This run uses the IHP SG13G2 PDK with a modified .lib file. The gates' delay, capacitance and power values were changed, so the results differ from those of the original IHP SG13G2. The other PDK files (.lef, .gds, wire RC) are unchanged.

## src/rtl/mandala_pkg.sv

```systemverilog
// Shared types and constants for the mandala frame sequencer and its helpers.
// The palette seed steps a 16-bit Galois LFSR.
package mandala_pkg;

  typedef enum logic [1:0] {
    ST_IDLE  = 2'd0,
    ST_RUN   = 2'd1,
    ST_PAUSE = 2'd2,
    ST_STEP  = 2'd3
  } state_t;

  localparam logic [15:0] LFSR_TAPS         = 16'hB400;
  localparam logic [15:0] SEED_INIT_DEFAULT = 16'hACE1;

  // One Galois step; this tap set is maximal length, so a nonzero seed never reaches zero.
  function automatic logic [15:0] lfsr_next(input logic [15:0] s);
    logic [15:0] shifted;
    shifted = s >> 1;
    lfsr_next = s[0] ? (shifted ^ LFSR_TAPS) : shifted;
  endfunction

endpackage

```

## src/rtl/mandala_input_sync.sv

```systemverilog
// Two-flop synchroniser for asynchronous pins, with an optional rising-edge
// detector taken after the synchronised stage.
module mandala_input_sync
  import mandala_pkg::*;
#(
  parameter int W    = 1,
  parameter bit EDGE = 1'b0
) (
  input  logic         clk,
  input  logic         rst_n,
  input  logic [W-1:0] d,
  output logic [W-1:0] q,
  output logic [W-1:0] rise
);

  logic [W-1:0] meta;

  always_ff @(posedge clk or negedge rst_n) begin
    if (!rst_n) begin
      meta <= '0;
      q    <= '0;
    end else begin
      meta <= d;
      q    <= meta;
    end
  end

  generate
    if (EDGE) begin : g_edge
      logic [W-1:0] prev;

      always_ff @(posedge clk or negedge rst_n) begin
        if (!rst_n) begin
          prev <= '0;
        end else begin
          prev <= q;
        end
      end

      assign rise = q & ~prev;
    end else begin : g_no_edge
      assign rise = '0;
    end
  endgenerate

endmodule

```

## src/rtl/mandala_frame_sequencer.sv

```systemverilog
// Frame-synchronous controller: owns animation phase, ring mode and palette
// reseed schedule; player controls take effect only on a vsync frame tick.
module mandala_frame_sequencer
  import mandala_pkg::*;
#(
  parameter int          PHASE_W     = 8,
  parameter int          HOLD_FRAMES = 60,
  parameter logic [15:0] SEED_INIT   = SEED_INIT_DEFAULT
) (
  input  logic               clk,
  input  logic               rst_n,
  input  logic               vsync_i,
  input  logic               run_i,
  input  logic               step_i,
  input  logic [2:0]         speed_i,
  input  logic [1:0]         mode_i,
  output logic [PHASE_W-1:0] phase_o,
  output logic [1:0]         mode_o,
  output logic [15:0]        seed_o,
  output logic               seed_load_o,
  output logic               frame_tick_o,
  output logic [1:0]         state_o
);

  localparam int               CNT_W    = (HOLD_FRAMES > 1) ? $clog2(HOLD_FRAMES) : 1;
  localparam logic [CNT_W-1:0] CNT_LAST = CNT_W'(HOLD_FRAMES - 1);

  logic [1:0]         rst_pipe;
  logic               rst_n_sync;

  logic               run_s;
  logic               step_rise;
  logic [2:0]         speed_s;
  logic [1:0]         mode_s;
  logic               run_rise_unused;
  logic               step_level_unused;
  logic [2:0]         speed_rise_unused;
  logic [1:0]         mode_rise_unused;

  logic               vsync_prev;
  logic               tick;
  logic               tick_q;

  state_t             state_q;
  state_t             state_d;

  logic [PHASE_W-1:0] phase_q;
  logic [PHASE_W-1:0] phase_inc;
  logic [1:0]         mode_q;
  logic [2:0]         speed_sh;
  logic [CNT_W-1:0]   cnt_q;
  logic               cnt_adv;
  logic               reseed;
  logic               reseed_q;
  logic [15:0]        seed_q;
  logic               seed_load_q;

  logic               step_pending_q;
  logic               step_edge_ok;
  logic               step_req;
  logic               step_take;

  // Reset asserts asynchronously but leaves the design two clocks after rst_n rises.
  always_ff @(posedge clk or negedge rst_n) begin
    if (!rst_n) begin
      rst_pipe <= 2'b00;
    end else begin
      rst_pipe <= {rst_pipe[0], 1'b1};
    end
  end

  assign rst_n_sync = rst_pipe[1];

  mandala_input_sync #(.W(1), .EDGE(1'b0)) u_sync_run (
    .clk   (clk),
    .rst_n (rst_n_sync),
    .d     (run_i),
    .q     (run_s),
    .rise  (run_rise_unused)
  );

  mandala_input_sync #(.W(1), .EDGE(1'b1)) u_sync_step (
    .clk   (clk),
    .rst_n (rst_n_sync),
    .d     (step_i),
    .q     (step_level_unused),
    .rise  (step_rise)
  );

  mandala_input_sync #(.W(3), .EDGE(1'b0)) u_sync_speed (
    .clk   (clk),
    .rst_n (rst_n_sync),
    .d     (speed_i),
    .q     (speed_s),
    .rise  (speed_rise_unused)
  );

  mandala_input_sync #(.W(2), .EDGE(1'b0)) u_sync_mode (
    .clk   (clk),
    .rst_n (rst_n_sync),
    .d     (mode_i),
    .q     (mode_s),
    .rise  (mode_rise_unused)
  );

  assign tick         = vsync_i && !vsync_prev;
  assign step_edge_ok = step_rise && (state_q != ST_RUN);
  assign step_req     = step_pending_q || step_edge_ok;
  assign reseed       = cnt_adv && (cnt_q == CNT_LAST);

  always_ff @(posedge clk or negedge rst_n_sync) begin
    if (!rst_n_sync) begin
      state_q <= ST_IDLE;
    end else begin
      state_q <= state_d;
    end
  end

  always_comb begin
    state_d = state_q;
    if (tick) begin
      case (state_q)
        ST_IDLE:  if (run_s) state_d = ST_RUN;
        ST_RUN:   if (!run_s) state_d = ST_PAUSE;
        ST_PAUSE: begin
          if (run_s) begin
            state_d = ST_RUN;
          end else if (step_req) begin
            state_d = ST_STEP;
          end
        end
        ST_STEP:  state_d = run_s ? ST_RUN : ST_PAUSE;
        default:  state_d = ST_IDLE;
      endcase
    end
  end

  // Frame actions are decided from the pre-tick state and the pre-tick shadow speed.
  always_comb begin
    phase_inc = '0;
    cnt_adv   = 1'b0;
    step_take = 1'b0;
    if (tick) begin
      case (state_q)
        ST_RUN: begin
          if (run_s) begin
            phase_inc = PHASE_W'(speed_sh) + PHASE_W'(1);
            cnt_adv   = 1'b1;
          end
        end
        ST_STEP:  phase_inc = PHASE_W'(1);
        ST_PAUSE: step_take = !run_s && step_req;
        default:  phase_inc = '0;
      endcase
    end
  end

  // vsync_prev resets high so a vsync already high at reset release cannot fake a rise.
  always_ff @(posedge clk or negedge rst_n_sync) begin
    if (!rst_n_sync) begin
      vsync_prev     <= 1'b1;
      tick_q         <= 1'b0;
      phase_q        <= '0;
      mode_q         <= '0;
      speed_sh       <= '0;
      cnt_q          <= '0;
      seed_q         <= SEED_INIT;
      reseed_q       <= 1'b0;
      seed_load_q    <= 1'b0;
      step_pending_q <= 1'b0;
    end else begin
      vsync_prev     <= vsync_i;
      tick_q         <= tick;
      phase_q        <= phase_q + phase_inc;
      reseed_q       <= reseed;
      seed_load_q    <= reseed_q;
      step_pending_q <= step_take ? 1'b0 : step_req;
      if (tick) begin
        speed_sh <= speed_s;
        mode_q   <= mode_s;
      end
      if (reseed) begin
        cnt_q  <= '0;
        seed_q <= lfsr_next(seed_q);
      end else if (cnt_adv) begin
        cnt_q <= cnt_q + CNT_W'(1);
      end
    end
  end

  assign phase_o      = phase_q;
  assign mode_o       = mode_q;
  assign seed_o       = seed_q;
  assign seed_load_o  = seed_load_q;
  assign frame_tick_o = tick_q;
  assign state_o      = state_q;

endmodule

```

## config.mk

```make
export PLATFORM = ihp-sg13g2
export DESIGN_NAME = mandala_frame_sequencer
export DESIGN_NICKNAME = d
export VERILOG_FILES = /design/src/rtl/mandala_pkg.sv /design/src/rtl/mandala_input_sync.sv /design/src/rtl/mandala_frame_sequencer.sv
export SDC_FILE = /design/constraint.sdc
export NUM_CORES = 1
export LEC_CHECK = 0
export ABC_AREA = 1
export BUFFER_PORTS_ARGS = -buffer_cell sg13g2_buf_2
export CORE_ASPECT_RATIO = 1.25
export CORE_UTILIZATION = 59
export CTS_BUF_LIST = sg13g2_buf_16
export DETAILED_ROUTE_END_ITERATION = 8
export GPL_TIMING_DRIVEN = 0
export LIB_FILES = /design/modified/sg13g2_stdcell_typ_1p20V_25C.lib
export PLACE_DENSITY = 0.85
export SYNTH_ARGS = -nofsm -noshare
export SYNTH_HDL_FRONTEND = slang
export SYNTH_SLANG_ARGS = --single-unit
```

## constraint.sdc

```tcl
create_clock -name clk -period 1.4 [get_ports clk]
set_clock_uncertainty 0.2 [all_clocks]
set_input_delay 0.07 -clock clk [delete_from_list [all_inputs] [get_ports clk]]
set_output_delay 0.07 -clock clk [all_outputs]
set_load 0.01 [all_outputs]
```

## ihp-sg13g2_excerpts/config.mk

```make
# Excerpt of ihp-sg13g2/config.mk
# The design's config.mk overrides what is set with ?=.
export DONT_USE_CELLS += \
sg13g2_lgcp_1 \
sg13g2_sighold \
sg13g2_slgcp_1 \
sg13g2_dfrbp_2
export IO_PLACER_V ?= Metal2
export IO_PLACER_H ?= Metal3
export CORE_MARGIN ?= 17.5
export PLACE_DENSITY ?= 0.65
export MIN_ROUTING_LAYER    ?= Metal2
export MAX_ROUTING_LAYER    ?= Metal5
```

## ihp-sg13g2_excerpts/tech.lef

```lef
# Excerpt of ihp-sg13g2/lef/sg13g2_tech.lef
LAYER Metal2
  TYPE ROUTING ;
  DIRECTION VERTICAL ;
  PITCH 0.48 ;
  WIDTH 0.20 ;
END Metal2
LAYER Metal3
  TYPE ROUTING ;
  DIRECTION HORIZONTAL ;
  PITCH 0.42 ;
  WIDTH 0.20 ;
END Metal3
LAYER Metal4
  TYPE ROUTING ;
  DIRECTION VERTICAL ;
  PITCH 0.48 ;
  WIDTH 0.20 ;
END Metal4
LAYER Metal5
  TYPE ROUTING ;
  DIRECTION HORIZONTAL ;
  PITCH 0.42 ;
  WIDTH 0.20 ;
END Metal5
# Excerpt of ihp-sg13g2/lef/sg13g2_stdcell.lef
SITE CoreSite
  CLASS CORE ;
  SIZE 0.48 BY 3.78 ;
END CoreSite
```

## ihp-sg13g2_excerpts/setRC.tcl

```tcl
# Excerpt of ihp-sg13g2/setRC.tcl
# kohm/um and pF/um, for estimates until the routed wires are extracted.
set_layer_rc -layer Metal2 -resistance 2.53519E-03 -capacitance 1.69121E-04
set_layer_rc -layer Metal3 -resistance 1.54329E-03 -capacitance 1.82832E-04
set_layer_rc -layer Metal4 -resistance 6.31424E-04 -capacitance 1.66454E-04
set_layer_rc -layer Metal5 -resistance 6.84051E-04 -capacitance 8.57431E-05
set_wire_rc -signal -resistance 2.07259E-03 -capacitance 1.73072E-04
set_wire_rc -clock -resistance 2.48603E-03 -capacitance 1.44812E-04
```

## ihp-sg13g2_excerpts/modified/cells.lib

```liberty
/* Modified .lib (not the original IHP SG13G2 values) */
/* An excerpt, not the whole library; the values are the modified ones that the flow read. Cells:
   for some kinds of gate, the type with the most instances after synthesis of the first run. Some
   cells of the worst setup path after synthesis of the first run are included. Delay tables are
   given for some arcs of that path, cut to the rows and columns near its slews and loads. Of an
   arc's conditions, only those that set its delay on the path are kept. Further tables are
   examples, with their first few index points only. Everything else is left out. */
/* /design/modified/sg13g2_stdcell_typ_1p20V_25C.lib (modified) */
library (sg13g2_stdcell_typ_1p20V_25C) {
  delay_model : table_lookup;
  capacitive_load_unit (1,pf);
  leakage_power_unit : "1pW";
  time_unit : "1ns";
  voltage_unit : "1V";
  input_threshold_pct_fall : 50;
  input_threshold_pct_rise : 50;
  nom_voltage : 1.2;
  output_threshold_pct_fall : 50;
  output_threshold_pct_rise : 50;
  slew_lower_threshold_pct_fall : 20;
  slew_lower_threshold_pct_rise : 20;
  slew_upper_threshold_pct_fall : 80;
  slew_upper_threshold_pct_rise : 80;
  power_lut_template (POWER_7x7ds1) {
    variable_1 : input_transition_time;
    variable_2 : total_output_net_capacitance;
  }
  lu_table_template (TIMING_DELAY_7x7ds1) {
    variable_1 : input_net_transition;
    variable_2 : total_output_net_capacitance;
  }
  power_lut_template (passive_POWER_7x1ds1) {
    variable_1 : input_transition_time;
  }
  cell (sg13g2_a21oi_1) {
    area : 9.072;
    cell_leakage_power : 51.5147;
    pin (Y) {
      direction : "output";
      function : "!((A1*A2)+B1)";
      max_capacitance : 0.3;
      timing () {
        related_pin : "A1";
        timing_sense : negative_unate;
        timing_type : combinational;
        cell_rise (TIMING_DELAY_7x7ds1) {
          index_1 ("0.0186, 0.0966, 0.174");
          index_2 ("0.001, 0.0234, 0.039");
          values ( \
            "0.0426883, 0.16262, 0.24455", \
            "0.0661095, 0.192157, 0.274473", \
            "0.0789303, 0.216991, 0.300355" \
          );
        }
      }
    }
    pin (A1) {
      direction : "input";
      capacitance : 0.00313448;
      rise_capacitance : 0.00310536;
      fall_capacitance : 0.0031636;
    }
    pin (A2) {
      direction : "input";
      capacitance : 0.00317147;
      rise_capacitance : 0.00321965;
      fall_capacitance : 0.00312329;
    }
    pin (B1) {
      direction : "input";
      capacitance : 0.00299342;
      rise_capacitance : 0.00306675;
      fall_capacitance : 0.0029201;
    }
  }
  cell (sg13g2_and2_1) {
    area : 9.072;
    cell_leakage_power : 75.6855;
    pin (X) {
      direction : "output";
      function : "(A*B)";
      max_capacitance : 0.3;
      timing () {
        related_pin : "A";
        timing_sense : positive_unate;
        timing_type : combinational;
        cell_rise (TIMING_DELAY_7x7ds1) {
          index_1 ("0.0186, 0.0966");
          index_2 ("0.001, 0.0234");
          values ( \
            "0.0424304, 0.0864525", \
            "0.0630318, 0.107677" \
          );
        }
      }
    }
    pin (A) {
      direction : "input";
      capacitance : 0.00205947;
      rise_capacitance : 0.00206094;
      fall_capacitance : 0.002058;
    }
    pin (B) {
      direction : "input";
      capacitance : 0.00205426;
      rise_capacitance : 0.0020975;
      fall_capacitance : 0.00201102;
    }
  }
  cell (sg13g2_buf_8) {
    area : 23.5872;
    cell_leakage_power : 526.444;
    pin (X) {
      direction : "output";
      function : "A";
      max_capacitance : 2.4;
      timing () {
        related_pin : "A";
        timing_sense : positive_unate;
        timing_type : combinational;
        cell_rise (TIMING_DELAY_7x7ds1) {
          index_1 ("0.0186, 0.0966, 0.174");
          index_2 ("0.001, 0.1872, 0.312");
          values ( \
            "0.0385506, 0.0888106, 0.119079", \
            "0.0646382, 0.11571, 0.145875", \
            "0.0816104, 0.134037, 0.164137" \
          );
        }
      }
    }
    pin (A) {
      direction : "input";
      capacitance : 0.00745223;
      rise_capacitance : 0.0075767;
      fall_capacitance : 0.00732777;
    }
  }
  cell (sg13g2_dfrbpq_1) {
    area : 48.9888;
    cell_leakage_power : 229.732;
    pin (Q) {
      direction : "output";
      function : "IQ";
      max_capacitance : 0.3;
      timing () {
        related_pin : "CLK";
        timing_sense : non_unate;
        timing_type : rising_edge;
        cell_rise (TIMING_DELAY_7x7ds1) {
          index_1 ("0.0186, 0.0966, 0.174");
          index_2 ("0.0234, 0.039, 0.0648");
          values ( \
            "0.117425, 0.140382, 0.178473", \
            "0.137642, 0.160661, 0.198562", \
            "0.151182, 0.174196, 0.212091" \
          );
        }
      }
    }
    pin (CLK) {
      direction : "input";
      capacitance : 0.00232653;
      rise_capacitance : 0.00249425;
      fall_capacitance : 0.00213085;
      internal_power () {
        rise_power (passive_POWER_7x1ds1) {
          index_1 ("0.0186, 0.0966, 0.174");
          values ( \
            "0.00883744, 0.0085284, 0.00854952" \
          );
        }
      }
    }
    pin (D) {
      direction : "input";
      capacitance : 0.00119248;
      rise_capacitance : 0.00118401;
      fall_capacitance : 0.00120096;
    }
    pin (RESET_B) {
      direction : "input";
      capacitance : 0.00427279;
      rise_capacitance : 0.00428114;
      fall_capacitance : 0.00426584;
    }
    ff (IQ,IQN) {
      clear : "RESET_B'";
      clocked_on : "CLK";
      next_state : "D";
    }
  }
  cell (sg13g2_inv_1) {
    area : 5.4432;
    cell_leakage_power : 44.7323;
    pin (Y) {
      direction : "output";
      function : "!(A)";
      max_capacitance : 0.3;
      timing () {
        related_pin : "A";
        timing_sense : negative_unate;
        timing_type : combinational;
        cell_fall (TIMING_DELAY_7x7ds1) {
          index_1 ("0.0186, 0.0966");
          index_2 ("0.001, 0.0234");
          values ( \
            "0.0115326, 0.041846", \
            "0.0230168, 0.068353" \
          );
        }
      }
      internal_power () {
        related_pin : "A";
        rise_power (POWER_7x7ds1) {
          index_1 ("0.0186, 0.0966");
          index_2 ("0.001, 0.0234");
          values ( \
            "0.000835104, 0.00107389", \
            "0.000834856, 0.000940968" \
          );
        }
      }
    }
    pin (A) {
      direction : "input";
      capacitance : 0.00301082;
      rise_capacitance : 0.00306516;
      fall_capacitance : 0.0029565;
    }
  }
  cell (sg13g2_mux2_2) {
    area : 19.9584;
    cell_leakage_power : 111.345;
    pin (X) {
      direction : "output";
      function : "(!S*A0)+(S*A1)";
      max_capacitance : 0.6;
      timing () {
        related_pin : "A0";
        timing_sense : positive_unate;
        timing_type : combinational;
        cell_rise (TIMING_DELAY_7x7ds1) {
          index_1 ("0.0186, 0.0966");
          index_2 ("0.001, 0.0468, 0.078");
          values ( \
            "0.063008, 0.117433, 0.148382", \
            "0.0893823, 0.144121, 0.175018" \
          );
        }
      }
    }
    pin (A0) {
      direction : "input";
      capacitance : 0.00218994;
      rise_capacitance : 0.00222112;
      fall_capacitance : 0.00215875;
    }
    pin (A1) {
      direction : "input";
      capacitance : 0.00227146;
      rise_capacitance : 0.00230276;
      fall_capacitance : 0.00224017;
    }
    pin (S) {
      direction : "input";
      capacitance : 0.00398332;
      rise_capacitance : 0.00401999;
      fall_capacitance : 0.00394664;
    }
  }
  cell (sg13g2_nand2_1) {
    area : 7.2576;
    cell_leakage_power : 57.6844;
    pin (Y) {
      direction : "output";
      function : "!(A*B)";
      max_capacitance : 0.3;
      timing () {
        related_pin : "A";
        timing_sense : negative_unate;
        timing_type : combinational;
        cell_fall (TIMING_DELAY_7x7ds1) {
          index_1 ("0.0186, 0.0966, 0.174");
          index_2 ("0.001, 0.0234");
          values ( \
            "0.0238179, 0.0980722", \
            "0.0418156, 0.130823", \
            "0.0519604, 0.158946" \
          );
        }
      }
    }
    pin (A) {
      direction : "input";
      capacitance : 0.00236646;
      rise_capacitance : 0.00240066;
      fall_capacitance : 0.00233226;
    }
    pin (B) {
      direction : "input";
      capacitance : 0.00244206;
      rise_capacitance : 0.00253874;
      fall_capacitance : 0.00234536;
    }
  }
  cell (sg13g2_nor2_1) {
    area : 7.2576;
    cell_leakage_power : 37.3156;
    pin (Y) {
      direction : "output";
      function : "!(A+B)";
      max_capacitance : 0.3;
    }
    pin (A) {
      direction : "input";
      capacitance : 0.00234132;
      rise_capacitance : 0.00231938;
      fall_capacitance : 0.00236327;
    }
    pin (B) {
      direction : "input";
      capacitance : 0.00224768;
      rise_capacitance : 0.00230443;
      fall_capacitance : 0.00219091;
    }
  }
  cell (sg13g2_nor2b_2) {
    area : 12.7008;
    pin (Y) {
      direction : "output";
      function : "!(A+!B_N)";
      max_capacitance : 0.6;
      timing () {
        related_pin : "A";
        timing_sense : negative_unate;
        timing_type : combinational;
        cell_fall (TIMING_DELAY_7x7ds1) {
          index_1 ("0.0186, 0.0966");
          index_2 ("0.001, 0.0468");
          values ( \
            "0.0122318, 0.0464893", \
            "0.0239703, 0.0746713" \
          );
        }
      }
    }
    pin (A) {
      direction : "input";
      capacitance : 0.00436717;
      rise_capacitance : 0.00448754;
      fall_capacitance : 0.0042468;
    }
    pin (B_N) {
      direction : "input";
      capacitance : 0.00206396;
      rise_capacitance : 0.00209827;
      fall_capacitance : 0.00202966;
    }
  }
  cell (sg13g2_o21ai_1) {
    area : 9.072;
    cell_leakage_power : 82.316;
    pin (Y) {
      direction : "output";
      function : "!((A1+A2)*B1)";
      max_capacitance : 0.3;
      timing () {
        related_pin : "A2";
        timing_sense : negative_unate;
        timing_type : combinational;
        cell_rise (TIMING_DELAY_7x7ds1) {
          index_1 ("0.0186, 0.0966, 0.174");
          index_2 ("0.001, 0.0234, 0.039");
          values ( \
            "0.0426932, 0.157946, 0.236327", \
            "0.0641651, 0.183954, 0.262593", \
            "0.0792357, 0.20936, 0.288319" \
          );
        }
      }
      internal_power () {
        related_pin : "B1";
        rise_power (POWER_7x7ds1) {
          index_1 ("0.0186, 0.0966, 0.174");
          index_2 ("0.001, 0.0234");
          values ( \
            "0.00086307, 0.0011248", \
            "0.00078491, 0.00100451", \
            "0.000860475, 0.00093079" \
          );
        }
      }
    }
    pin (A1) {
      direction : "input";
      capacitance : 0.00252866;
      rise_capacitance : 0.00259813;
      fall_capacitance : 0.00245919;
    }
    pin (A2) {
      direction : "input";
      capacitance : 0.00250545;
      rise_capacitance : 0.00264566;
      fall_capacitance : 0.00236525;
    }
    pin (B1) {
      direction : "input";
      capacitance : 0.00240722;
      rise_capacitance : 0.00247472;
      fall_capacitance : 0.00233973;
    }
  }
  cell (sg13g2_tiehi) {
    area : 7.2576;
    cell_leakage_power : 44.1302;
    pin (L_HI) {
      direction : "output";
      function : "1";
    }
  }
  cell (sg13g2_xnor2_1) {
    area : 14.5152;
    cell_leakage_power : 72.0638;
    pin (Y) {
      direction : "output";
      function : "!(A^B)";
      max_capacitance : 0.3;
      timing () {
        related_pin : "B";
        timing_sense : positive_unate;
        timing_type : combinational;
        when : "A";
        cell_rise (TIMING_DELAY_7x7ds1) {
          index_1 ("0.0186, 0.0966, 0.174");
          index_2 ("0.001, 0.0234, 0.039");
          values ( \
            "0.0422046, 0.0836355, 0.110176", \
            "0.0622052, 0.10457, 0.131358", \
            "0.075441, 0.11836, 0.145277" \
          );
        }
      }
    }
    pin (A) {
      direction : "input";
      capacitance : 0.004385;
      rise_capacitance : 0.00441088;
      fall_capacitance : 0.00435911;
    }
    pin (B) {
      direction : "input";
      capacitance : 0.00396888;
      rise_capacitance : 0.0039855;
      fall_capacitance : 0.00395227;
    }
  }
}
```

(results with the modified .lib)
Cells and area after synthesis of the first run, for the excerpt's cell types
- cells by type (library cell ; number ; area (um2)):
    dfrbpq_1 ; 59 ; 2890.3
    inv_1 ; 47 ; 255.8
    o21ai_1 ; 20 ; 181.4
    nand2_1 ; 20 ; 145.2
    nor2_1 ; 12 ; 87.1
    a21oi_1 ; 11 ; 99.8
    xnor2_1 ; 9 ; 130.6
    buf_8 ; 4 ; 94.3
    mux2_2 ; 4 ; 79.8
    nor2b_2 ; 3 ; 38.1
    and2_1 ; 1 ; 9.1
    tiehi ; 1 ; 7.3
    other types (13) ; 34 ; 377.4
    total ; 225 ; 4396.3

Cell delays on the worst setup path before layout of the first run
Ideal clock, no wire load.
- path type: flip-flop to flip-flop
- clock arrival at the launching flip-flop: 0.0000 ns
- arcs (library cell ; pins ; transitions ; input transition (ns) ; load capacitance (pF) ; cell delay (ns)):
    dfrbpq_1 ; CLK to Q ; rise to rise ; 0.0000 ; 0.0234 ; 0.1126
    inv_2 ; A to Y ; rise to fall ; 0.0547 ; 0.0112 ; 0.0233
    nor2_2 ; B to Y ; fall to rise ; 0.0169 ; 0.0078 ; 0.0312
    nand2_1 ; A to Y ; rise to fall ; 0.0319 ; 0.0045 ; 0.0389
    nor3_1 ; C to Y ; fall to rise ; 0.0319 ; 0.0047 ; 0.0565
    nor2b_1 ; A to Y ; rise to fall ; 0.0608 ; 0.0046 ; 0.0267
    o21ai_1 ; A2 to Y ; fall to rise ; 0.0182 ; 0.0071 ; 0.0741
    inv_1 ; A to Y ; rise to fall ; 0.0785 ; 0.0022 ; 0.0226
    nor2b_1 ; A to Y ; fall to rise ; 0.0146 ; 0.0045 ; 0.0334
    nor2b_2 ; A to Y ; rise to fall ; 0.0342 ; 0.0082 ; 0.0205
    nor2b_2 ; A to Y ; fall to rise ; 0.0185 ; 0.0045 ; 0.0250
    nor2b_2 ; A to Y ; rise to fall ; 0.0233 ; 0.0132 ; 0.0223
    nor4_2 ; D to Y ; fall to rise ; 0.0233 ; 0.0063 ; 0.0585
    xnor2_1 ; B to Y ; rise to rise ; 0.0701 ; 0.0012 ; 0.0558
- arrival: 0.6014 ns
- data required time: 1.1369 ns
- slack: 0.5355 ns

(results with the modified .lib)
==> results of run 1 <==
## routing by layer
| metal | share of wire, % | GRT usage (%) | up-vias |
|---|---|---|---|
| Metal2 | 58 | 29.5 | 1020 |
| Metal3 | 36 | 12.7 | 90 |
| Metal5 | 0 | 0 | - |
| Metal4 | 6.3 | 0.954 | 0 |
| Metal1 | - | - | 997 |
## power groups by stage
stage	logic, mW	registers [mW]	clock network (mW)
after global routing	0.540	2.15	1.61
after CTS	0.444	2.11	1.50
after global placement	0.277	2.13	0
final	0.492	2.13	1.52
after floorplan	0.168	2.14	0
after detailed placement	0.321	2.13	0
## through the flow
step                      instance area, um^2  utilization (%)
after floorplan                          4400                -
after global placement                   4750             65.5
after detailed placement                 4870             67.1
after CTS                                6500             89.5
after global routing                     6590             90.8
final                                    6590             90.8
## state kept, by name, summed over array words and instances (netlist names), 2 cells and up
name               count
rst_pipe               2
u_sync_speed.meta      3
speed_sh               3
u_sync_speed.q         3
u_sync_mode.meta       2
mode_o                 2
cnt_q                  6
u_sync_mode.q          2
phase_o                8
state_o                2
seed_o                16
## kinds of logic after synthesis
kind of cell / synth area share (%)
AOI/OAI and AO/OA: 6.40
xor gates and xnor gates: 4.95
buffers and inverters: 8.71
DFF: 65.7
muxes: 1.82
other: 0.165
and+or+nand+nor: 12.2
## synth_stat cells
cell / instances / area share, %
nor2_1: 12 / 2.0
buf_8: 4 / 2.1
mux2_2: 4 / 1.8
o21ai_1: 20 / 4.1
nor2b_1: 5 / 1.0
dfrbpq_1: 59 / 66
nand2b_1: 4 / 0.83
xnor2_1: 9 / 3.0
nor2_2: 4 / 0.99
inv_4: 1 / 0.25
a21oi_1: 11 / 2.3
nand2_1: 20 / 3.3
inv_1: 47 / 5.8
tiehi: 1 / 0.17
nor4_2: 1 / 0.50
xor2_1: 6 / 2.0
nand4_1: 1 / 0.25
nor3_2: 1 / 0.37
and2_1: 1 / 0.21
nor2b_2: 3 / 0.87
inv_2: 1 / 0.17
nand3_1: 2 / 0.41
buf_4: 1 / 0.33
nor3_1: 6 / 1.2
nand2_2: 1 / 0.25
## repair_timing
item / CTS / global route
hold buffers: 51 / 3
setup endpoints to repair: 0 / 18
setup buffers: 0 / 4
endpoints found under the hold margin: 46 / 2
resized for setup: 0 / 11
## worst register-to-register path, stage delays in order (launching register included)
cell	delay, ns
dfrbpq_1	0.13
inv_2	0.03
nor2_2	0.05
nand2_2	0.05
nor3_2	0.06
nor2b_1	0.04
o21ai_1	0.12
inv_1	0.04
nor2b_2	0.03
nor2b_2	0.03
nor2b_2	0.03
nor2b_2	0.03
nor4_2	0.10
xnor2_1	0.07
dlygate4sd3_1	0.25
## how the worst min path moves through the flow
| stage | slack, ns | to | depth (start not counted) | from |
|---|---|---|---|---|
| after floorplan | -0.11 | u_sync_mode.meta[0]$_DFF_PN0_ | 0 | mode_i[0] |
| after global placement | -0.10 | u_sync_mode.q[1]$_DFF_PN0_ | 0 | u_sync_mode.meta[1]$_DFF_PN0_ |
| after detailed placement | -0.10 | u_sync_run.q$_DFF_PN0_ | 0 | u_sync_run.meta$_DFF_PN0_ |
| after CTS | 0.001 | seed_o[14]$_DFFE_PN0P_ | 2 | seed_o[14]$_DFFE_PN0P_ |
| after global routing | 0.006 | phase_o[0]$_DFF_PN0_ | 6 | vsync_i |
| final | 0.001 | phase_o[6]$_DFF_PN0_ | 3 | phase_o[6]$_DFF_PN0_ |
## cell type report
cell class / instances / share of cell area (%)
buffer: 5 / 1.65
clock inverter: 5 / 0.413
timing repair buffer: 111 / 20.6
multi-input combinational: 111 / 17.5
tie: 1 / 0.110
clock buffer: 17 / 11.7
inverter: 49 / 4.16
sequential: 59 / 43.9
==> impl_metrics.env, run 1 <==
export IMPL_cap_violations=0
export IMPL_p_per_area_nw_per_um2=629
export IMPL_reg2reg_from="state_o[0]$_DFFE_PN0P_"
export IMPL_fmax_mhz=752
export IMPL_numCtsBuffers=17
export IMPL_layout_drive_gt1_share_pct=24.0
export IMPL_portBuffers=39
export IMPL_cts_sinks=59
export IMPL_area_growth_pct=49.9
export IMPL_critPathRequiredTime_ns=1.26
export IMPL_fin_tns_setup_ns=0
export IMPL_grt_util_all_layers_pct=10.3
export IMPL_violations="max-fanout violations"
export IMPL_wl_metal4_um=662
export IMPL_yosys_cell_types_count=25
export IMPL_ir_drop_v=0.00760
export IMPL_startpoint="state_o[0]$_DFFE_PN0P_"
export IMPL_rows=25
export IMPL_cpPeakStageDelay_ns=0.25
export IMPL_htreeDepth=4
export IMPL_crit_path_start_kind="register"
export IMPL_grt_max_degree=17
export IMPL_insertion_delay_ns=0.13
export IMPL_dieArea_um2=14800
export IMPL_outcome="finished with violations"
export IMPL_crit_top_cell="nor2b_2"
export IMPL_switching_share_pct=23.5
export IMPL_min_path_type="reg2reg"
export IMPL_drt_initial_drc_count=138
export IMPL_synthCells=225
export IMPL_fillers=148
export IMPL_synth_seq_cells=59
export IMPL_worstSetupPathType="reg2reg"
export IMPL_crit_family="simple AND/OR/NAND/NOR gates"
export IMPL_power_internal_mw=3.17
export IMPL_layout_area_seq_um2=2890
export IMPL_dp_slack_ns=0.192
export IMPL_num_antenna_cells=0
export IMPL_synth_area_um2=4400
export IMPL_path_buf_inv=3
export IMPL_wl_per_cell_um=29.3
export IMPL_p_clk_share_pct=36.7
export IMPL_p_leak_nw=83.5
export IMPL_ys_seq_area_share_pct=65.7
export IMPL_combPwrFrac_pct=11.9
export IMPL_dp_hpwl_mm=4.65
export IMPL_fanout_violations=1
export IMPL_worst_slew_pin_slew_ns=0.171
export IMPL_nNetsFinal=365
export IMPL_drt_total_wl_mm=10.5
export IMPL_wl_metal2_mm=6.07
export IMPL_cts_buffer_depth=2
export IMPL_hold_viol_final=0
export IMPL_place_inst=280
export IMPL_syn_nets=235
export IMPL_dieHeight_um=132
export IMPL_power_switching_mw=0.974
export IMPL_die_w_um=112
export IMPL_clockRootBuffer="buf_16"
export IMPL_taps=0
export IMPL_place_gp_congestion=0.486
export IMPL_slew_violations=0
export IMPL_dr_pass1_iters=4
export IMPL_maxSlewHeadroom_pct=93.2
export IMPL_fin_ws_ns=0.0710
export IMPL_cp_endpoint="phase_o[7]$_DFF_PN0_"
export IMPL_core_region_area_um2=7260
export IMPL_yosysWarnings=1
export IMPL_start_util_pct=60.6
export IMPL_multi_input_area_um2=1150
export IMPL_hold_ws_ns=0.00103
export IMPL_min_period_ns=1.33
export IMPL_cp_depth=14
export IMPL_grt_overflow=0
export IMPL_via_per_inst=5.89
export IMPL_crit_path_top_delay_cell="dlygate4sd3_1"
export IMPL_grt_pass1_wl_mm=16.3
export IMPL_power_mw=4.14
export IMPL_finalSetupViolations=0
export IMPL_reg2reg_depth=14
export IMPL_cts_tree="built"
export IMPL_grt_pass1_vias=2176
export IMPL_worstPathMaxFanout=5
export IMPL_final_cell_mix="dfrbpq_1 (59), inv_1 (52), dlygate4sd3_1 (52), buf_2 (40), o21ai_1 (20)"
export IMPL_clkTransAtPathRegs_ns=0.01
export IMPL_grt_antenna_before_repair=0
export IMPL_cp_arrival_ns=1.19
export IMPL_cp_end_kind="register"
export IMPL_instances_no_fill=358
export IMPL_drtAntennaViolNets=0
export IMPL_reg2reg_slack_ns=0.07
export IMPL_wl_metal3_mm=3.74
export IMPL_drc=0
export IMPL_ios=40
export IMPL_rr_endpoint="phase_o[7]$_DFF_PN0_"
export IMPL_fin_crit_sh_pct=94.9
export IMPL_crit_chain="inv_2 > nor2_2 > nand2_2 > nor3_2 > nor2b_1 > o21ai_1 > inv_1 > nor2b_2 > nor2b_2 > nor2b_2 > nor2b_2 > nor4_2 > xnor2_1 > dlygate4sd3_1"
export IMPL_power_frac_seq_pct=51.4
export IMPL_avgSynthCellArea_um2=19.5
export IMPL_final_common_cell="dfrbpq_1"
export IMPL_routed_via_count=2107
(Power assumes the default switching activity.)
==> inputs of run 2 (changes only) <==
--- a/config.mk
+++ b/config.mk
@@ -6,14 +6,15 @@
 export NUM_CORES = 1
 export LEC_CHECK = 0
 export ABC_AREA = 1
-export BUFFER_PORTS_ARGS = -buffer_cell sg13g2_buf_2
+export BUFFER_PORTS_ARGS = -buffer_cell sg13g2_buf_4
 export CORE_ASPECT_RATIO = 1.25
-export CORE_UTILIZATION = 59
+export CORE_UTILIZATION = 55
 export CTS_BUF_LIST = sg13g2_buf_16
 export DETAILED_ROUTE_END_ITERATION = 8
 export GPL_TIMING_DRIVEN = 0
 export LIB_FILES = /design/modified/sg13g2_stdcell_typ_1p20V_25C.lib
-export PLACE_DENSITY = 0.85
+export PLACE_DENSITY = 0.79
 export SYNTH_ARGS = -nofsm -noshare
 export SYNTH_HDL_FRONTEND = slang
+export SYNTH_HIERARCHICAL = 1
 export SYNTH_SLANG_ARGS = --single-unit
==> constraint.sdc (replaced) <==
create_clock -name clk -period 1.5 [get_ports clk]
set_clock_uncertainty 0.2 [all_clocks]
set_input_delay 0.075 -clock clk [delete_from_list [all_inputs] [get_ports clk]]
set_output_delay 0.075 -clock clk [all_outputs]
set_load 0.01 [all_outputs]
(results with the modified .lib)
==> impl_metrics.env, run 2 <==
export IMPL_drtAntennaViolNets=0
export IMPL_cp_end_kind="register"
export IMPL_core_region_area_um2=7830
export IMPL_dieArea_um2=15500
export IMPL_grt_util_all_layers_pct=8.72
export IMPL_layout_drive_gt1_share_pct=21.6
export IMPL_min_path_type="reg2reg"
export IMPL_avgSynthCellArea_um2=19.0
export IMPL_p_per_area_nw_per_um2=559
export IMPL_yosysWarnings=7
export IMPL_instances_no_fill=361
export IMPL_die_w_um=115
export IMPL_place_gp_congestion=0.467
export IMPL_hp_start="seed_o[9]$_DFFE_PN0P_"
export IMPL_startpoint="vsync_i"
export IMPL_hold_depth=2
export IMPL_maxSlewHeadroom_pct=94.0
export IMPL_reg2reg_from="vsync_prev$_DFF_PN1_"
export IMPL_start_util_pct=56.3
export IMPL_cts_buffer_depth=2
export IMPL_finalSetupViolations=0
export IMPL_synth_area_um2=4410
export IMPL_worstSetupPathType="in2reg"
export IMPL_clockRootBuffer="buf_16"
export IMPL_critPathRequiredTime_ns=1.37
export IMPL_crit_path_start_kind="primary input"
export IMPL_wl_per_cell_um=24.4
export IMPL_clkTransAtPathRegs_ns=0.01
export IMPL_largest_register_ff_count=16
export IMPL_p_leak_nw=102
export IMPL_fin_ws_ns=0.0669
export IMPL_fmax_mhz=698
export IMPL_wl_metal2_mm=5.29
export IMPL_fin_crit_sh_pct=95.5
export IMPL_drt_total_wl_mm=8.83
export IMPL_final_util_pct=86.4
export IMPL_dp_hpwl_mm=4.68
export IMPL_drt_initial_drc_count=157
export IMPL_worst_slew_pin_slew_ns=0.149
export IMPL_taps=0
export IMPL_hold_ws_ns=0.00196
export IMPL_routed_via_count=2033
export IMPL_power_mw=3.78
export IMPL_dr_pass1_iters=4
export IMPL_dieHeight_um=135
export IMPL_final_cell_mix="dfrbpq_1 (59), inv_1 (56), dlygate4sd3_1 (54), buf_4 (40), nor2_1 (21)"
export IMPL_numCtsBuffers=17
export IMPL_grt_max_degree=17
export IMPL_drc=0
export IMPL_dp_slack_ns=0.393
export IMPL_hold_viol_final=0
export IMPL_insertion_delay_ns=0.13
export IMPL_grt_antenna_before_repair=0
export IMPL_portBuffers=39
export IMPL_fanout_violations=1
export IMPL_cts_tree="built"
export IMPL_grt_pass1_vias=2048
export IMPL_area_growth_pct=53.5
export IMPL_outcome="finished with violations"
export IMPL_grt_pass1_wl_mm=14.2
export IMPL_rows=26
export IMPL_place_inst=284
export IMPL_wl_metal4_um=630
export IMPL_cap_violations=0
export IMPL_slew_violations=0
export IMPL_final_common_cell="dfrbpq_1"
export IMPL_min_period_ns=1.43
export IMPL_reg2reg_depth=16
export IMPL_worstPathMaxFanout=8
export IMPL_wl_metal3_mm=2.90
export IMPL_cts_sinks=59
export IMPL_synthCells=232
export IMPL_cp_arrival_ns=1.30
export IMPL_ir_drop_v=0.00328
export IMPL_via_per_inst=5.63
export IMPL_num_antenna_cells=0
export IMPL_syn_nets=242
export IMPL_grt_overflow=0
export IMPL_htreeDepth=4
export IMPL_ios=40
export IMPL_violations="max-fanout violations"
export IMPL_nNetsFinal=368
[run 2: per-stage QoR]
stage | cell area, um^2 | setup TNS (ns)
3_5_place_dp | 5070 | 0
3_3_place_gp | 4980 | 0
2_1_floorplan | 4410 | 0
5_1_grt | 6770 | -0.0130
4_1_cts | 6750 | 0
6_report | 6770 | 0
[run 2: cell type report]
cell class | count | area (um^2)
Clock buffer | 17 | 771
Tie cell | 1 | 7.26
Inverter | 55 | 314
Fill cell | 208 | 1060
Buffer | 3 | 38.1
Clock inverter | 5 | 27.2
Timing Repair Buffer | 107 | 1560
Multi-Input combinational cell | 114 | 1160
Sequential cell | 59 | 2890
[run 2: path summary, 6_finish.rpt]
kind / to / slack [ns]
worst min-delay path: seed_o[9]$_DFFE_PN0P_ / 0.002
worst max register to register: phase_o[7]$_DFF_PN0_ / 0.23
worst max-delay path: phase_o[7]$_DFF_PN0_ / 0.07
min in group asynchronous: speed_sh[2]$_DFFE_PN0P_ / 0.05
max in group asynchronous: u_sync_mode/q[1]$_DFF_PN0_ / 0.72
worst min register to register: seed_o[9]$_DFFE_PN0P_ / 0.002
[run 2: metal layers]
layer   share of wire, %  vias up  track usage [%]
Metal1                 -     1015                -
Metal2                60      925             26.4
Metal3                33       93             10.2
Metal4               7.1        0           0.0608
Metal5                 0        -                0
[run 2: worst max-delay path: stages]
cell and delay (ns):
dlygate4sd3_1 0.24, buf_4 0.06, inv_4 0.01, nor2_2 0.05, buf_8 0.05, buf_4 0.07
inv_4 0.01, nor3_2 0.07, nor2b_1 0.03, o21ai_1 0.09, inv_1 0.03, nor2b_2 0.03
nor2b_2 0.02, nor2b_2 0.03, nor2b_2 0.03, nor4_2 0.07, xnor2_1 0.06, dlygate4sd3_1 0.25
[run 2: repair_timing]
item / 4_1_cts / 5_1_grt
gates resized for setup: 0 / 3
setup endpoints to repair: 0 / 2
hold buffers: 54 / 0
setup buffers: 0 / 1
hold endpoints to repair: 46 / 0
[run 2: where the power goes]
group          internal [mW]  switching (mW)
Sequential              1.85          0.0903
Combinational          0.215           0.231
Clock                  0.873           0.523
==> inputs of run 3 (changes only) <==
--- a/config.mk
+++ b/config.mk
@@ -7,7 +7,7 @@
 export LEC_CHECK = 0
 export ABC_AREA = 1
 export BUFFER_PORTS_ARGS = -buffer_cell sg13g2_buf_4
-export CORE_ASPECT_RATIO = 1.25
+export CORE_ASPECT_RATIO = 0.8
 export CORE_UTILIZATION = 55
 export CTS_BUF_LIST = sg13g2_buf_16
 export DETAILED_ROUTE_END_ITERATION = 8
(results with the modified .lib)
==> impl_metrics.env, run 3 (synthesized netlist as in run 2, its figures left out) <==
export IMPL_outcome="finished with violations"
export IMPL_violations="max-fanout violations, negative setup slack"
export IMPL_fanout_violations=1
export IMPL_layout_area_seq_um2=2890
export IMPL_p_per_area_nw_per_um2=564
export IMPL_start_util_pct=58.4
export IMPL_hold_viol_final=0
export IMPL_cts_sinks=59
export IMPL_power_mw=3.87
export IMPL_clockRootBuffer="buf_16"
export IMPL_via_per_inst=5.95
export IMPL_portBuffers=39
export IMPL_grt_antenna_before_repair=0
export IMPL_rows=20
export IMPL_grt_overflow=0
export IMPL_ios=40
export IMPL_fin_area_um2=6860
export IMPL_maxSlewHeadroom_pct=92.9
export IMPL_crit_chain="dlygate4sd3_1 > buf_4 > inv_4 > nor2_2 > nand2_2 > nor2b_2 > nand2_2 > nor4_2 > nand2_2 > buf_1 > buf_1 > buf_1 > buf_1 > buf_1 > buf_1 > buf_1 > inv_1 > nor2_1 > o21ai_1 > inv_1"
export IMPL_reg2reg_slack_ns=0.12
export IMPL_cpPeakStageDelay_ns=0.24
export IMPL_slew_violations=0
export IMPL_grt_util_all_layers_pct=10.3
export IMPL_cts_tree="built"
export IMPL_min_path_type="reg2reg"
export IMPL_largest_register_ff_count=16
export IMPL_finalSetupViolations=2
export IMPL_routed_via_count=2218
export IMPL_dp_hpwl_mm=4.90
export IMPL_rr_endpoint="cnt_q[3]$_DFFE_PN0P_"
export IMPL_num_antenna_cells=0
export IMPL_multi_input_area_um2=1170
export IMPL_worst_slew_pin_slew_ns=0.179
export IMPL_drc=0
export IMPL_fin_crit_sh_pct=101
export IMPL_hold_ws_ns=0.00379
export IMPL_ir_drop_v=0.00360
export IMPL_dieArea_um2=15500
export IMPL_hp_start="seed_o[14]$_DFFE_PN0P_"
export IMPL_clkTransAtPathRegs_ns=0.01
export IMPL_fillers=149
export IMPL_final_common_cell="dfrbpq_1"
export IMPL_reg2reg_depth=18
export IMPL_fin_tns_setup_ns=-0.0153
export IMPL_hold_depth=2
export IMPL_grt_max_degree=17
export IMPL_core_region_area_um2=7550
export IMPL_worstSetupPathType="in2reg"
export IMPL_numCtsBuffers=17
export IMPL_crit_top_cell="buf_1"
export IMPL_taps=0
export IMPL_die_w_um=135
export IMPL_dr_pass1_iters=4
export IMPL_placed_area_um2=5080
export IMPL_place_inst=285
export IMPL_place_gp_congestion=0.476
export IMPL_drt_total_wl_mm=12.1
export IMPL_crit_path_top_delay_cell="dlygate4sd3_1"
export IMPL_drtAntennaViolNets=0
export IMPL_grt_pass1_wl_mm=16.4
export IMPL_crit_family="buffers and inverters"
export IMPL_cp_arrival_ns=1.38
export IMPL_fin_ws_ns=-0.0116
export IMPL_path_buf_inv=12
export IMPL_critPathRequiredTime_ns=1.37
export IMPL_cp_end_kind="register"
export IMPL_dieHeight_um=115
export IMPL_reg2reg_from="u_sync_run/q$_DFF_PN0_"
export IMPL_htreeDepth=4
export IMPL_drt_initial_drc_count=178
export IMPL_area_growth_pct=55.6
export IMPL_instances_no_fill=373
export IMPL_p_leak_nw=89.9
export IMPL_final_cell_mix="dfrbpq_1 (59), inv_1 (56), dlygate4sd3_1 (52), buf_4 (39), buf_1 (28)"
export IMPL_min_period_ns=1.51
export IMPL_layout_drive_gt1_share_pct=21.2
export IMPL_grt_pass1_vias=2258
export IMPL_nNetsFinal=380
export IMPL_worstPathMaxFanout=7
export IMPL_insertion_delay_ns=0.13
export IMPL_crit_path_start_kind="primary input"
export IMPL_wl_per_cell_um=32.4
export IMPL_fmax_mhz=662
export IMPL_cap_violations=0
export IMPL_holdPathEnd="seed_o[14]$_DFFE_PN0P_"
export IMPL_cts_buffer_depth=2
## run 3: worst max-delay path by stage
stage | startpoint | to | slack (ns) | depth (start not counted)
floorplan | state_o[0]$_DFFE_PN0P_ | phase_o[7]$_DFF_PN0_ | 0.63 | 13
global placement | vsync_i | phase_o[7]$_DFF_PN0_ | 0.54 | 15
detailed placement | vsync_i | phase_o[7]$_DFF_PN0_ | 0.40 | 16
CTS | vsync_i | phase_o[7]$_DFF_PN0_ | 0.04 | 18
global route | vsync_i | seed_o[9]$_DFFE_PN0P_ | -0.10 | 12
finish | vsync_i | cnt_q[3]$_DFFE_PN0P_ | -0.01 | 20
## run 3: what timing repair did
item | in CTS | in global routing
setup buffers | 0 | 13
gates resized for setup | 0 | 6
endpoints found under the hold margin | 47 | 0
endpoints found under the setup margin | 0 | 3
hold buffers | 53 | 0
## run 3: worst register-to-register path, stage delays in order (launching register included)
cell      delay [ns]
dfrbpq_1        0.10
inv_1           0.05
nor3_2          0.05
nand2_2         0.08
nor2b_2         0.06
nand2_2         0.08
nor4_2          0.13
nand2_2         0.13
buf_1           0.07
buf_1           0.04
buf_1           0.05
buf_1           0.05
buf_1           0.05
buf_1           0.04
buf_1           0.04
inv_1           0.02
nor2_1          0.02
o21ai_1         0.03
inv_1           0.02
## run 3: cell type report
class / instances / share of cell area, %
flip-flops and latches: 59 / 42.1
repair buffers: 119 / 23.9
multi-input cells: 114 / 17.0
clock buffers: 17 / 11.2
inverters: 55 / 4.58
plain buffers: 3 / 0.556
clock inverters: 5 / 0.397
tie cells: 1 / 0.106
## run 3: per-layer routing
metal,part of all wire [%],wire length (um),GRT usage [%]
Metal2,52,6270,28.4
Metal3,36,4300,12.6
Metal4,12,1490,2.62
Metal5,0.16,19,0
## run 3: where the power goes
group          internal, mW  switching (mW)
Clock                 0.874           0.562
Combinational         0.216           0.265
Sequential             1.85          0.0992
Total                  2.94           0.927
## run 3: through the flow
stage | setup slack (ns) | util (%)
2_1_floorplan | 0.633 | -
3_3_place_gp | 0.536 | 65.9
3_5_place_dp | 0.400 | 67.3
4_1_cts | 0.0397 | 89.3
5_1_grt | -0.101 | 90.9
6_report | -0.0116 | 90.9
